File: src/rtl/fifo_pkg.sv
// Shared constants and types for the fifo library.
package fifo_pkg;

    localparam int DEF_W_DATA  = 8;
    localparam int DEF_W_DEPTH = 16;
    localparam int DEF_W_ADDR  = $clog2(DEF_W_DEPTH);

    // Types sized for the default configuration.
    typedef logic [DEF_W_DATA-1:0] data_t;
    typedef logic [DEF_W_ADDR:0]   ptr_t;
    typedef logic [DEF_W_ADDR:0]   count_t;

    // True when n is a power of two and at least 2.
    function automatic bit is_pow2(input int n);
        return (n >= 2) && ((n & (n - 1)) == 0);
    endfunction

endpackage

File: src/rtl/ram_sc_sdp.sv
// Single-clock simple dual-port RAM with a registered read port.
// Storage is not reset; the read register is, so the read data is defined from reset.
module ram_sc_sdp
    import fifo_pkg::*;
#(
    parameter int W_DATA  = DEF_W_DATA,
    parameter int W_DEPTH = DEF_W_DEPTH,
    localparam int W_ADDR = $clog2(W_DEPTH)
) (
    input  logic              clk,
    input  logic              rst_n,
    input  logic              en_wr,
    input  logic [W_ADDR-1:0] addr_wr,
    input  logic [W_DATA-1:0] data_wr,
    input  logic              en_rd,
    input  logic [W_ADDR-1:0] addr_rd,
    output logic [W_DATA-1:0] data_rd
);

    logic [W_DATA-1:0] mem_q [W_DEPTH];
    logic [W_DATA-1:0] data_rd_d;
    logic [W_DATA-1:0] data_rd_q;

    // Write port: store the word on an enabled write.
    always_ff @(posedge clk) begin
        if (en_wr) begin
            mem_q[addr_wr] <= data_wr;
        end
    end

    // Read data: load on an enabled read, otherwise hold.
    always_comb begin
        data_rd_d = data_rd_q;
        if (en_rd) begin
            data_rd_d = mem_q[addr_rd];
        end
    end

    // Read register.
    always_ff @(posedge clk or negedge rst_n) begin
        if (!rst_n) begin
            data_rd_q <= '0;
        end else begin
            data_rd_q <= data_rd_d;
        end
    end

    assign data_rd = data_rd_q;

endmodule

File: src/rtl/fifo_sc.sv
// Single-clock synchronous FIFO with occupancy count, threshold flags and
// sticky overflow/underflow flags, built on ram_sc_sdp.
module fifo_sc
    import fifo_pkg::*;
#(
    parameter int W_DATA   = DEF_W_DATA,
    parameter int W_DEPTH  = DEF_W_DEPTH,
    localparam int W_ADDR  = $clog2(W_DEPTH),
    parameter int AF_LEVEL = W_DEPTH - 2,
    parameter int AE_LEVEL = 2
) (
    input  logic              clk,
    input  logic              rst_n,
    input  logic              push,
    input  logic [W_DATA-1:0] data_in,
    input  logic              pop,
    input  logic              clr_err,
    output logic [W_DATA-1:0] data_out,
    output logic              data_valid,
    output logic              full,
    output logic              empty,
    output logic              almost_full,
    output logic              almost_empty,
    output logic [W_ADDR:0]   count,
    output logic              overflow,
    output logic              underflow
);

    typedef logic [W_ADDR:0] fptr_t;

    localparam fptr_t DEPTH_C = fptr_t'(W_DEPTH);
    localparam fptr_t AF_C    = fptr_t'(AF_LEVEL);
    localparam fptr_t AE_C    = fptr_t'(AE_LEVEL);

    if (!is_pow2(W_DEPTH)) begin : g_bad_depth
        $error("fifo_sc: W_DEPTH must be a power of two >= 2");
    end
    if (!(AE_LEVEL >= 0 && AE_LEVEL < AF_LEVEL && AF_LEVEL <= W_DEPTH)) begin : g_bad_thr
        $error("fifo_sc: thresholds must satisfy 0 <= AE_LEVEL < AF_LEVEL <= W_DEPTH");
    end

    fptr_t wr_ptr_q, wr_ptr_d;
    fptr_t rd_ptr_q, rd_ptr_d;
    fptr_t count_q, count_d;
    logic  full_q, full_d;
    logic  empty_q, empty_d;
    logic  af_q, af_d;
    logic  ae_q, ae_d;
    logic  overflow_q, overflow_d;
    logic  underflow_q, underflow_d;
    logic  data_valid_q, data_valid_d;
    logic  push_ok, pop_ok;

    // Acceptance, pointer/count update, flags from next count, sticky errors.
    always_comb begin
        push_ok = push && !full_q;
        pop_ok  = pop && !empty_q;

        wr_ptr_d = wr_ptr_q;
        rd_ptr_d = rd_ptr_q;
        count_d  = count_q;
        if (push_ok) begin
            wr_ptr_d = wr_ptr_q + fptr_t'(1);
        end
        if (pop_ok) begin
            rd_ptr_d = rd_ptr_q + fptr_t'(1);
        end
        if (push_ok && !pop_ok) begin
            count_d = count_q + fptr_t'(1);
        end else if (pop_ok && !push_ok) begin
            count_d = count_q - fptr_t'(1);
        end

        full_d  = (count_d == DEPTH_C);
        empty_d = (count_d == '0);
        af_d    = (count_d >= AF_C);
        ae_d    = (count_d <= AE_C);

        // A new error in the same cycle as clr_err keeps the flag set.
        overflow_d   = (push && full_q) || (overflow_q && !clr_err);
        underflow_d  = (pop && empty_q) || (underflow_q && !clr_err);
        data_valid_d = pop_ok;
    end

    // State registers.
    always_ff @(posedge clk or negedge rst_n) begin
        if (!rst_n) begin
            wr_ptr_q     <= '0;
            rd_ptr_q     <= '0;
            count_q      <= '0;
            full_q       <= 1'b0;
            empty_q      <= 1'b1;
            af_q         <= 1'b0;
            ae_q         <= 1'b1;
            overflow_q   <= 1'b0;
            underflow_q  <= 1'b0;
            data_valid_q <= 1'b0;
        end else begin
            wr_ptr_q     <= wr_ptr_d;
            rd_ptr_q     <= rd_ptr_d;
            count_q      <= count_d;
            full_q       <= full_d;
            empty_q      <= empty_d;
            af_q         <= af_d;
            ae_q         <= ae_d;
            overflow_q   <= overflow_d;
            underflow_q  <= underflow_d;
            data_valid_q <= data_valid_d;
        end
    end

    ram_sc_sdp #(
        .W_DATA  (W_DATA),
        .W_DEPTH (W_DEPTH)
    ) u_ram (
        .clk     (clk),
        .rst_n   (rst_n),
        .en_wr   (push_ok),
        .addr_wr (wr_ptr_q[W_ADDR-1:0]),
        .data_wr (data_in),
        .en_rd   (pop_ok),
        .addr_rd (rd_ptr_q[W_ADDR-1:0]),
        .data_rd (data_out)
    );

    assign data_valid   = data_valid_q;
    assign full         = full_q;
    assign empty        = empty_q;
    assign almost_full  = af_q;
    assign almost_empty = ae_q;
    assign count        = count_q;
    assign overflow     = overflow_q;
    assign underflow    = underflow_q;

endmodule

File: config.mk
export PLATFORM = ihp-sg13g2
export DESIGN_NAME = fifo_sc
export DESIGN_NICKNAME = d
export VERILOG_FILES = /design/src/rtl/fifo_pkg.sv /design/src/rtl/ram_sc_sdp.sv /design/src/rtl/fifo_sc.sv
export SDC_FILE = /design/constraint.sdc
export NUM_CORES = 1
export LEC_CHECK = 0
export BUFFER_PORTS_ARGS = -buffer_cell sg13g2_buf_4
export CAP_MARGIN = 20
export CORE_MARGIN = 20
export CORE_UTILIZATION = 45
export DETAILED_ROUTE_END_ITERATION = 16
export SLEW_MARGIN = 20
export SYNTH_ARGS = -nofsm -noshare
export SYNTH_HDL_FRONTEND = slang
export SYNTH_SLANG_ARGS = --single-unit
File: constraint.sdc
create_clock -name clk -period 1.4 [get_ports clk]
set_clock_uncertainty 0.05 [all_clocks]
set_input_delay 0.35 -clock clk [delete_from_list [all_inputs] [get_ports clk]]
set_output_delay 0.35 -clock clk [all_outputs]
set_load 0.05 [all_outputs]
# After elaboration in Yosys (flattened, before gate mapping)
# Memory sizes are Yosys's and may differ from the RTL's. A register that Yosys moved wholly into a read port is not among the register bits.
# Cells that the tools add are included.
# Widths: inputs -> output; s select.
# totals
reg_bits	22
latchBits	0
mem_bits_rw	128
romBits	0
in_bits	13
output_inout_bits	20
memories	1
# op_classes
add_sub_neg	4
multipliers	0
div_mod_pow	0
n_lt_le_gt_ge	2
eq_ne	1
shifts	0
muxes	4
n_bitwise	0
reduce_logical	17
# memory_table
name	depth	width	read_ports	rd_ports_with_merged_regs	write_ports	line_no	rtl
u_ram.mem_q	16	8	1	1	1	ram_sc_sdp.sv:20	logic [W_DATA-1:0] mem_q [W_DEPTH];
# ops
op	n
$add 5x1->5 const B	3
$mux 5	2
$logic_and 1x1->1	8
$logic_not 1->1	6
$eq 5x5->1 const B	1
$ge 5x4->1 const B	1
$le 5x2->1 const B	1
$logic_not 5->1	1
$sub 5x1->5 const B	1
$logic_or 1x1->1	2
$mux 1	2

# Longest topological paths before layout
# Gate-level depths: netlist of the first run.
# depth
word_depth	7
mapped_depth	7

# Cells and area by module
# Synthesis of the first run repeated with hierarchy kept, for this count alone.
# hier_totals
hier_cells	531
hier_area_um2	13480.7
# modules_own_cells
mod	n_inst	cells_per_inst	area_per_inst_um2	seq_area_each_um2
ram_sc_sdp	1	443	11786.2	6662.5
fifo_sc	1	88	1694.5	979.8

# Worst setup path before layout of the first run
# No wires, ideal clock.
# synth_path
path_kind	in2reg
from	input port push
to	memory u_ram.mem_q[6][7] (netlist bit)
setup_time_ns	0.122
t_arrival_ns	1.088
slack_ns	0.140
path_stages	6
path_buffers	2
path_cell_list	nor2b_2 buf_8 nand2_2 nor3_1 buf_4 mux2_1
# synth_via
elab_chain_cells	3
# synth_lines
element	line_no	rtl
start, declared	fifo_sc.sv:14	input logic push,
$logic_and 1x1->1	fifo_sc.sv:56	push_ok = push && !full_q;
$mux 1	ram_sc_sdp.sv:26	if (en_wr) begin
$mux 1 (not written as such)	ram_sc_sdp.sv:27	mem_q[addr_wr] <= data_wr;
end, declared	ram_sc_sdp.sv:20	
# No other way between the ends.

==> reports/results.tsv, run 1 <==
stage	metric	value	unit
outcome	status	complete, but fails checks	
outcome	violations	max-fanout violations	
power	leakagePower	0.888	uW
global_route	gr-usage-all-layers	0.0693	
floorplanning	tap_cells	0	
sta	drv_fanout	1	
clock_tree	ctsResizeCount	0	
final_layout	nets	768	
placement	io_buffers	32	
synthesis	synth-seq-cells	156	
global_route	grt_pass1_vias	5069	
synthesis	synth_ff_type	dfrbpq_1	
final_layout	diodes	0	
sta	max_slew.worst_pin.slew	0.237	ns
detailed_routing	metal4RoutedLength	381	um
sta	clock.fmax	760	MHz
setup_path	cp-start-kind	flip-flop	
setup_path	crit_required	1.59	ns
final_layout	drive_gt1_frac	0.160	
placement	dp_hpwl	16100	um
sta	period_needed	1.32	ns
synthesis	syn_area_per_cell	25.3	sq um
final_layout	syn2layout_area_growth	23.9	%
final_layout	fin_util	0.579	
setup_path	r2r-end	u_ram.data_rd[1]$_DFFE_PN0P_	
job	drv_cap	0	
detailed_routing	routed_wirelength	22400	um
final_layout	finalInstanceArea	16600	sq um
detailed_routing	drt-pass1-iter-count	4	
setup_path	critPathKind	reg -> reg	
sta	slew_violations	0	
synthesis	synthTopCellsByArea	dfrbpq_1 (57%), mux2_1 (22%), mux4_1 (6.8%)	
floorplanning	initial_core_util	0.467	
synthesis	synthesis.area	13400	sq um
detailed_routing	vias_per_cell	5.87	
synthesis	yosys.area.top_type_share	0.571	
min_path	hold_end	overflow$_DFF_PN0_	
sta	min_period_over_period	0.940	
clock_tree	tritoncts	built	
synthesis	synth_cell_type_count	33	
synthesis	yosys.area.top_type	dfrbpq_1	
sta	rsz0062_at_grt	no	
detailed_routing	drc	0	
clock_tree	cts_buffers	49	
clock_tree	root_buffer	buf_8	
floorplanning	core-area	28700	sq um
detailed_routing	drt_iter0_markers	100	
setup_path	rr_worst_depth	6	
synthesis	syn_inst	529	
detailed_routing	vias	4440	
sta	slew_headroom	0.905	
floorplanning	io_pins	33	
final_layout	final_common_cell	mux2_1	
min_path	hp-start	push	
synthesis	ys.warnings.count	1	
final_layout	num-fill-cells	1418	
sta	hold_violations	0	
placement	gp_congestion	0.478	
synthesis	synth.yosys.seq_area_share	0.571	
setup_path	endpoint_kind	flip-flop	
global_route	grt_max_degree	17	
clock_tree	cts.clk_slew.worst_paths	0.03	ns
placement	postPlaceCellArea	15100	sq um
detailed_routing	ant_nets	0	
final_layout	layout_common_cells	mux2_1 (161), dfrbpq_1 (156), tiehi (128)	
global_route	antenna_found_initial	0	
clock_tree	max-clock-path-buffers	3	
global_route	overflow	0	
setup_path	rr_startpoint	rd_ptr_q[0]$_DFFE_PN0P_	
power	power_density	1210	nW/um^2
floorplanning	rows	44	
clock_tree	clock_sinks	156	
floorplanning	fp.dieArea	45200	sq um
min_path	hold_depth	3	
setup_path	cp_max_fo	7	
clock_tree	clk_latency	0.37	ns
sta	setup_viol	0	
floorplanning	chipHeight	213	um
detailed_routing	wl_per_cell	29.6	um
min_path	hold_path_class	in -> reg	
floorplanning	die_x	213	um
power	ir_worst_vdd	0.0244	V
detailed_routing	wl_metal3	10500	um
clock_tree	htreeDepth	5	
global_route	grt_first_pass_wirelength	35200	um
clock_tree	cts_setup_buffers	0	
detailed_routing	metal2_length	11500	um
setup_path	arrival	1.51	ns
setup_path	ff2ff_setup_slack	0.08	ns
clock_tree	hold_buffers	0	
where the power goes:
| group | total [uW] | switching [uW] | internal, uW |
|---|---|---|---|
| clock network | 4890 | 1500 | 3390 |
| logic | 5420 | 2200 | 3210 |
| registers | 9780 | 830 | 8950 |
critical path, cell delays in order, from the launching register on:
cell and delay, ns:
dfrbpq_1 0.22, buf_2 0.18, buf_1 0.15, mux2_1 0.18
mux4_1 0.21, a21oi_1 0.11, a21oi_1 0.09
synthesized netlist by cell type (2+ instances only):
master,n
and2_1,3
mux4_1,24
nand3_1,5
nand2b_1,14
mux2_1,161
xor2_1,3
nand2_1,14
dfrbpq_1,156
nor3_1,2
a21oi_1,25
inv_1,7
a22oi_1,2
buf_8,8
nor4_1,2
nor4_2,2
nor2_1,19
nor2b_1,5
buf_2,10
o21ai_1,6
xnor2_1,10
buf_4,12
nand3b_1,3
buf_1,24
nand4_1,2
a21o_1,2
sequential cells by signal (all words and copies together), names as in the netlist:
signal         count
full               1
wr_ptr_q           4
underflow          1
data_valid         1
u_ram.mem_q      128
rd_ptr_q           4
count              5
almost_empty       1
almost_full        1
overflow           1
u_ram.data_rd      8
empty              1
area by class of cell:
class                   instances  area (sq um)  area share
flip-flops and latches        156          7640       0.461
repair buffers                102          1380      0.0830
inverters                       7          38.1     0.00230
tie cells                     128           929      0.0560
multi-input cells             311          5080       0.306
clock buffers                  49          1500      0.0907
clock inverters                 4          21.8     0.00131
layer usage:
metal / GRT usage / share of wire
Metal2: 0.160 / 0.51
Metal5: 0 / 0.000089
Metal3: 0.119 / 0.47
Metal4: 0.00266 / 0.017
how the worst max path moves through the flow:
stage,startpoint,end,slack (ns)
after floorplan,push,u_ram.mem_q[6][7]$_DFFE_PP_,0.14
after global placement,push,u_ram.mem_q[1][0]$_DFFE_PP_,-0.003
after detailed placement,push,almost_full$_DFF_PN0_,-0.01
after CTS,rd_ptr_q[0]$_DFFE_PN0P_,u_ram.data_rd[1]$_DFFE_PN0P_,0.07
after global routing,count[0]$_DFF_PN0_,count[0],0.009
final,rd_ptr_q[0]$_DFFE_PN0P_,u_ram.data_rd[1]$_DFFE_PN0P_,0.08
through the flow:
step | TNS (ns) | hold WS, ns | worst slack, ns | std cells | power (uW)
5_1_grt | 0 | 0.107 | 0.00874 | 757 | 21000
4_1_cts | 0 | 0.103 | 0.0723 | 757 | 20200
3_3_place_gp | -0.0104 | 0.244 | -0.00264 | 704 | 15200
2_1_floorplan | 0 | 0.247 | 0.140 | 656 | 13800
3_5_place_dp | -0.0185 | 0.249 | -0.0141 | 704 | 15300
6_report | 0 | 0.133 | 0.0842 | 757 | 20100
cells by family after synthesis:
family,share of synthesized area
mux,0.288
xor+xnor,0.0141
other cells,0.000542
simple gates,0.0528
buf+inv,0.0497
flops,0.571
compound gates,0.0245
No activity file was read; power rests on OpenSTA's default activity.
==> inputs of run 2 (changes only) <==
--- a/config.mk
+++ b/config.mk
@@ -7,9 +7,12 @@
 export LEC_CHECK = 0
 export BUFFER_PORTS_ARGS = -buffer_cell sg13g2_buf_4
 export CAP_MARGIN = 20
+export CELL_PAD_IN_SITES_DETAIL_PLACEMENT = 1
+export CELL_PAD_IN_SITES_GLOBAL_PLACEMENT = 2
 export CORE_MARGIN = 20
 export CORE_UTILIZATION = 45
 export DETAILED_ROUTE_END_ITERATION = 16
+export PLACE_DENSITY = 0.85
 export SLEW_MARGIN = 20
 export SYNTH_ARGS = -nofsm -noshare
 export SYNTH_HDL_FRONTEND = slang
==> run 2 against run 1 <==
Against the previous run: the flow still finishes with violations (max-fanout violations); flip-flop and latch count stayed put; via count is 1.9% higher; register-to-register slack better by 0.04 ns; largest cell class unchanged.
==> reports/results.tsv, run 2 (synthesis gave the netlist of run 1 again) <==
stage	metric	value	unit
final_layout	nets	769	
detailed_routing	drt_iter0_markers	136	
clock_tree	tritoncts	built	
power	leakagePower	0.825	uW
sta	hold_violations	0	
detailed_routing	vias_per_cell	5.97	
global_route	grt_max_degree	17	
sta	max_slew.worst_pin.slew	0.277	ns
sta	min_period_over_period	0.908	
clock_tree	clk_latency	0.37	ns
setup_path	arrival	0.87	ns
sta	drv_fanout	1	
global_route	antenna_found_initial	0	
floorplanning	rows	44	
clock_tree	cts.clk_slew.worst_paths	0.02	ns
clock_tree	clock_sinks	156	
global_route	grt_first_pass_wirelength	37800	um
sta	setup_tns	0	ns
setup_path	worstSetupEndpoint	count[0]	
global_route	gr-usage-all-layers	0.0751	
placement	gp_congestion	0.480	
placement	dp.cells	705	
job	drv_cap	0	
power	comb_power_share	0.278	
setup_path	cp_max_fo	6	
global_route	overflow	0	
sta	rsz0062_at_grt	no	
placement	postPlaceCellArea	15100	sq um
final_layout	fin_util	0.580	
detailed_routing	ant_nets	0	
detailed_routing	drc	0	
final_layout	syn2layout_area_growth	24.2	%
detailed_routing	routed_wirelength	24700	um
setup_path	endpoint_kind	output pin	
clock_tree	htreeDepth	5	
floorplanning	die_x	213	um
floorplanning	core-area	28700	sq um
sta	clock.fmax	786	MHz
setup_path	ff2ff_setup_slack	0.13	ns
placement	dp_hpwl	18000	um
setup_path	critPathKind	reg -> out	
final_layout	num-fill-cells	1622	
power	power_density	1230	nW/um^2
detailed_routing	drt-pass1-iter-count	4	
setup_path	rr_startpoint	full$_DFF_PN0_	
floorplanning	tap_cells	0	
final_layout	diodes	0	
placement	io_buffers	32	
detailed_routing	vias	4526	
setup_path	rr_worst_depth	6	
power	p_int	15700	uW
outcome	status	complete, but fails checks	
setup_path	crit_required	1.00	ns
clock_tree	max-clock-path-buffers	3	
floorplanning	fp.dieArea	45200	sq um
power	ir_worst_vdd	0.0103	V
sta	slew_headroom	0.890	
outcome	violations	max-fanout violations	
detailed_routing	wl_per_cell	32.6	um
floorplanning	initial_core_util	0.467	
min_path	hold_path_class	in -> async	
sta	fin_hold_ws	0.133	ns
clock_tree	cts_buffers	49	
final_layout	seq_area	7640	sq um
setup_path	critPathLaunch	count[0]$_DFF_PN0_	
power	power.clock.fraction	0.240	
sta	slew_violations	0	
setup_path	cp-start-kind	flip-flop	
power	p_sw_frac	0.232	
final_layout	multi_input_area	5080	sq um
final_layout	finalInstanceArea	16600	sq um
final_layout	fin_cells	758	
sta	period_needed	1.27	ns
sta	setup_viol	0	
clock_tree	root_buffer	buf_8	
final_layout	final_common_cell	mux2_1	
final_layout	largest_reg_flops	128	
final_layout	drive_gt1_frac	0.158	
power	seqPwrFrac	0.482	
final_layout	layout_common_cells	mux2_1 (161), dfrbpq_1 (156), tiehi (128)	
floorplanning	io_pins	33	
power	total_switching_power	4740	uW
setup_path	r2r-end	full$_DFF_PN0_	
floorplanning	chipHeight	213	um
global_route	grt_pass1_vias	5186	
final_layout	largest_register	u_ram.mem_q	
## run 2: cell types whose count changed in the layout (fill, tap and decap cells not counted), sizes merged
cell	change
buf	+1
## run 2: critical path, cell delays in order, from the launching register on
cell and delay, ns:
dfrbpq_1 0.21, buf_2 0.14, buf_4 0.15
## run 2: what timing repair did
item	4_1_cts	5_1_grt
endpoints found under the setup margin	0	1
setup buffers	0	0
resized for setup	0	1
hold buffers	0	0
## run 2: worst min-delay path by stage
| stage | slack [ns] | startpoint | to |
|---|---|---|---|
| after global routing | 0.10 | rst_n | almost_full$_DFF_PN0_ |
| final | 0.13 | rst_n | count[2]$_DFF_PN0_ |
| after global placement | 0.25 | overflow$_DFF_PN0_ | overflow$_DFF_PN0_ |
| after floorplan | 0.25 | wr_ptr_q[2]$_DFFE_PN0P_ | wr_ptr_q[2]$_DFFE_PN0P_ |
| after CTS | 0.11 | rst_n | almost_full$_DFF_PN0_ |
| after detailed placement | 0.25 | u_ram.data_rd[4]$_DFFE_PN0P_ | u_ram.data_rd[4]$_DFFE_PN0P_ |
## run 2: final cells by class
| class | count | share of cell area |
|---|---|---|
| Clock inverter | 4 | 0.00131 |
| Timing Repair Buffer | 103 | 0.0854 |
| Inverter | 7 | 0.00229 |
| Clock buffer | 49 | 0.0904 |
| Multi-Input combinational cell | 311 | 0.305 |
| Tie cell | 128 | 0.0558 |
| Sequential cell | 156 | 0.459 |
## run 2: routing by layer
| metal | global-route usage | wire length, um | share of wire |
|---|---|---|---|
| Metal3 | 0.122 | 11100 | 0.45 |
| Metal2 | 0.186 | 13300 | 0.54 |
| Metal5 | 0 | 0 | 0 |
| Metal4 | 0 | 349 | 0.014 |
## run 2: per-stage QoR
step | power [uW] | setup WS [ns]
2_1_floorplan | 13800 | 0.140
3_3_place_gp | 15300 | -0.0138
3_5_place_dp | 15600 | -0.0542
4_1_cts | 20500 | 0.0349
5_1_grt | 21300 | 0.0503
6_report | 20400 | 0.128
## run 2: power groups by stage
stage	Clock, uW	Combinational [uW]	Sequential (uW)
global route	5200	6070	10000
global placement	0	5530	9770
finish	4910	5670	9840
CTS	4970	5720	9860
detailed placement	0	5660	9890
floorplan	0	3940	9830
==> inputs of run 3 (changes only) <==
==> constraint.sdc (replaced) <==
create_clock -name clk -period 1.52 [get_ports clk]
set_clock_uncertainty 0.05 [all_clocks]
set_input_delay 0.38 -clock clk [delete_from_list [all_inputs] [get_ports clk]]
set_output_delay 0.38 -clock clk [all_outputs]
set_load 0.05 [all_outputs]
==> run 3 against run 2 <==
Against the previous run: the run still ends with max-fanout violations unresolved; utilization fell by 0.62 points; total power is 8.9% lower; hold slack better by 0.029 ns; wire length fell by 2.5%; largest power group unchanged; clock power is 8.4% lower; global-route usage shrank 0.095 points; sequential share of layout area rose by 0.50 points; die area did not move; count of clock-buffer cells in the layout unchanged; cell area down 1.1%; sequential power decreased by 7.9%; flip-flop and latch count is the same.
==> reports/results.tsv, run 3 (synthesis gave the netlist of run 1 again) <==
stage	metric	value	unit
outcome	status	complete, but fails checks	
outcome	violations	max-fanout violations	
setup_path	cp-start-kind	flip-flop	
clock_tree	clock_sinks	156	
floorplanning	rows	44	
floorplanning	fp.dieArea	45200	sq um
clock_tree	max-clock-path-buffers	3	
sta	slew_headroom	0.856	
job	drv_cap	0	
detailed_routing	wl_per_cell	32.0	um
final_layout	syn2layout_area_growth	22.9	%
floorplanning	tap_cells	0	
sta	slew_violations	0	
floorplanning	io_pins	33	
setup_path	rr_worst_depth	6	
setup_path	crit_required	1.09	ns
detailed_routing	vias	4403	
placement	dp_hpwl	17200	um
sta	rsz0062_at_grt	no	
sta	period_needed	1.40	ns
clock_tree	cts_buffers	49	
clock_tree	htreeDepth	5	
final_layout	drive_gt1_frac	0.153	
final_layout	fin_cells	753	
final_layout	layout_common_cells	mux2_1 (161), dfrbpq_1 (156), tiehi (128)	
sta	drv_fanout	1	
setup_path	cp_max_fo	8	
clock_tree	tritoncts	built	
detailed_routing	drc	0	
sta	hold_violations	0	
power	power_density	1130	nW/um^2
floorplanning	chipHeight	213	um
detailed_routing	wl_metal3	10900	um
placement	dp.cells	700	
sta	max_slew.worst_pin.slew	0.362	ns
floorplanning	core-area	28700	sq um
global_route	grt_pass1_vias	5165	
detailed_routing	ant_nets	0	
global_route	overflow	0	
floorplanning	die_x	213	um
clock_tree	cts_setup_buffers	0	
final_layout	largest_reg_flops	128	
detailed_routing	vias_per_cell	5.85	
floorplanning	initial_core_util	0.467	
final_layout	diodes	0	
detailed_routing	metal2_length	13000	um
detailed_routing	metal4RoutedLength	163	um
clock_tree	hold_buffers	0	
setup_path	arrival	0.97	ns
global_route	antenna_found_initial	0	
setup_path	endpoint_kind	output pin	
sta	clock.fmax	714	MHz
min_path	hold_path_class	in -> reg	
power	ir_worst_vdd	0.00589	V
clock_tree	root_buffer	buf_8	
placement	gp_congestion	0.482	
sta	fin_ws	0.119	ns
placement	io_buffers	32	
clock_tree	clk_latency	0.37	ns
detailed_routing	top_layer	Metal4	
setup_path	critPathKind	reg -> out	
detailed_routing	drt-pass1-iter-count	4	
detailed_routing	routed_wirelength	24100	um
detailed_routing	drt_iter0_markers	113	
final_layout	largest_register	u_ram.mem_q	
sta	min_period_over_period	0.922	
global_route	gr-usage-all-layers	0.0742	
clock_tree	ctsResizeCount	0	
sta	setup_viol	0	
power	leakagePower	0.827	uW
final_layout	nets	764	
global_route	grt_first_pass_wirelength	37600	um
min_path	hold_depth	3	
final_layout	final_common_cell	mux2_1	
placement	place_ws	-0.0200	ns
global_route	grt_max_degree	17	
clock_tree	cts.clk_slew.worst_paths	0.02	ns
-- run 3: cell types whose count changed in the layout (fill, tap and decap cells not counted) --
cell and delta:
buf_2 +1, buf_4 +5, buf_8 -11
-- run 3: where the power goes --
group | total, uW | internal, uW | switching [uW]
sequential | 9060 | 8250 | 818
combinational | 5020 | 2920 | 2100
clock | 4500 | 3130 | 1370
total | 18600 | 14300 | 4290
-- run 3: layer usage --
| layer | vias to the layer above | track usage |
|---|---|---|
| Metal5 | - | 0 |
| Metal4 | 0 | 0 |
| Metal3 | 20 | 0.121 |
| Metal2 | 2037 | 0.183 |
| Metal1 | 2346 | - |
-- run 3: critical path, stage by stage (launching register included) --
cell      delay, ns
dfrbpq_1       0.27
buf_1          0.17
buf_4          0.16
-- run 3: path summary, 6_finish.rpt --
path	end	slack (ns)	start
min in group asynchronous	count[0]$_DFF_PN0_	0.17	rst_n
worst min-delay path	overflow$_DFF_PN0_	0.16	push
max in group asynchronous	count[1]$_DFF_PN0_	0.94	rst_n
worst max register to register	u_ram.data_rd[1]$_DFFE_PN0P_	0.15	rd_ptr_q[0]$_DFFE_PN0P_
worst min register to register	u_ram.data_rd[3]$_DFFE_PN0P_	0.25	u_ram.data_rd[3]$_DFFE_PN0P_
worst max-delay path	count[1]	0.12	count[1]$_DFF_PN0_
-- run 3: per-stage QoR --
| step | setup TNS (ns) | total power [uW] | instance area (sq um) | utilization | hold WS [ns] |
|---|---|---|---|---|---|
| 6_report | 0 | 18600 | 16500 | 0.574 | 0.162 |
| 5_1_grt | 0 | 19400 | 16500 | 0.574 | 0.139 |
| 4_1_cts | 0 | 18700 | 16500 | 0.574 | 0.143 |
| 3_5_place_dp | -0.0348 | 14100 | 14900 | 0.521 | 0.247 |
| 3_3_place_gp | 0 | 14000 | 14900 | 0.521 | 0.241 |
| 2_1_floorplan | 0 | 12700 | 14300 | - | 0.247 |
-- run 3: cell type report --
type,count,area [sq um]
Multi-Input combinational cell,311,5080
Inverter,7,38.1
Clock inverter,4,21.8
Timing Repair Buffer,98,1240
Fill cell,1646,12200
Clock buffer,49,1500
Tie cell,128,929
Sequential cell,156,7640
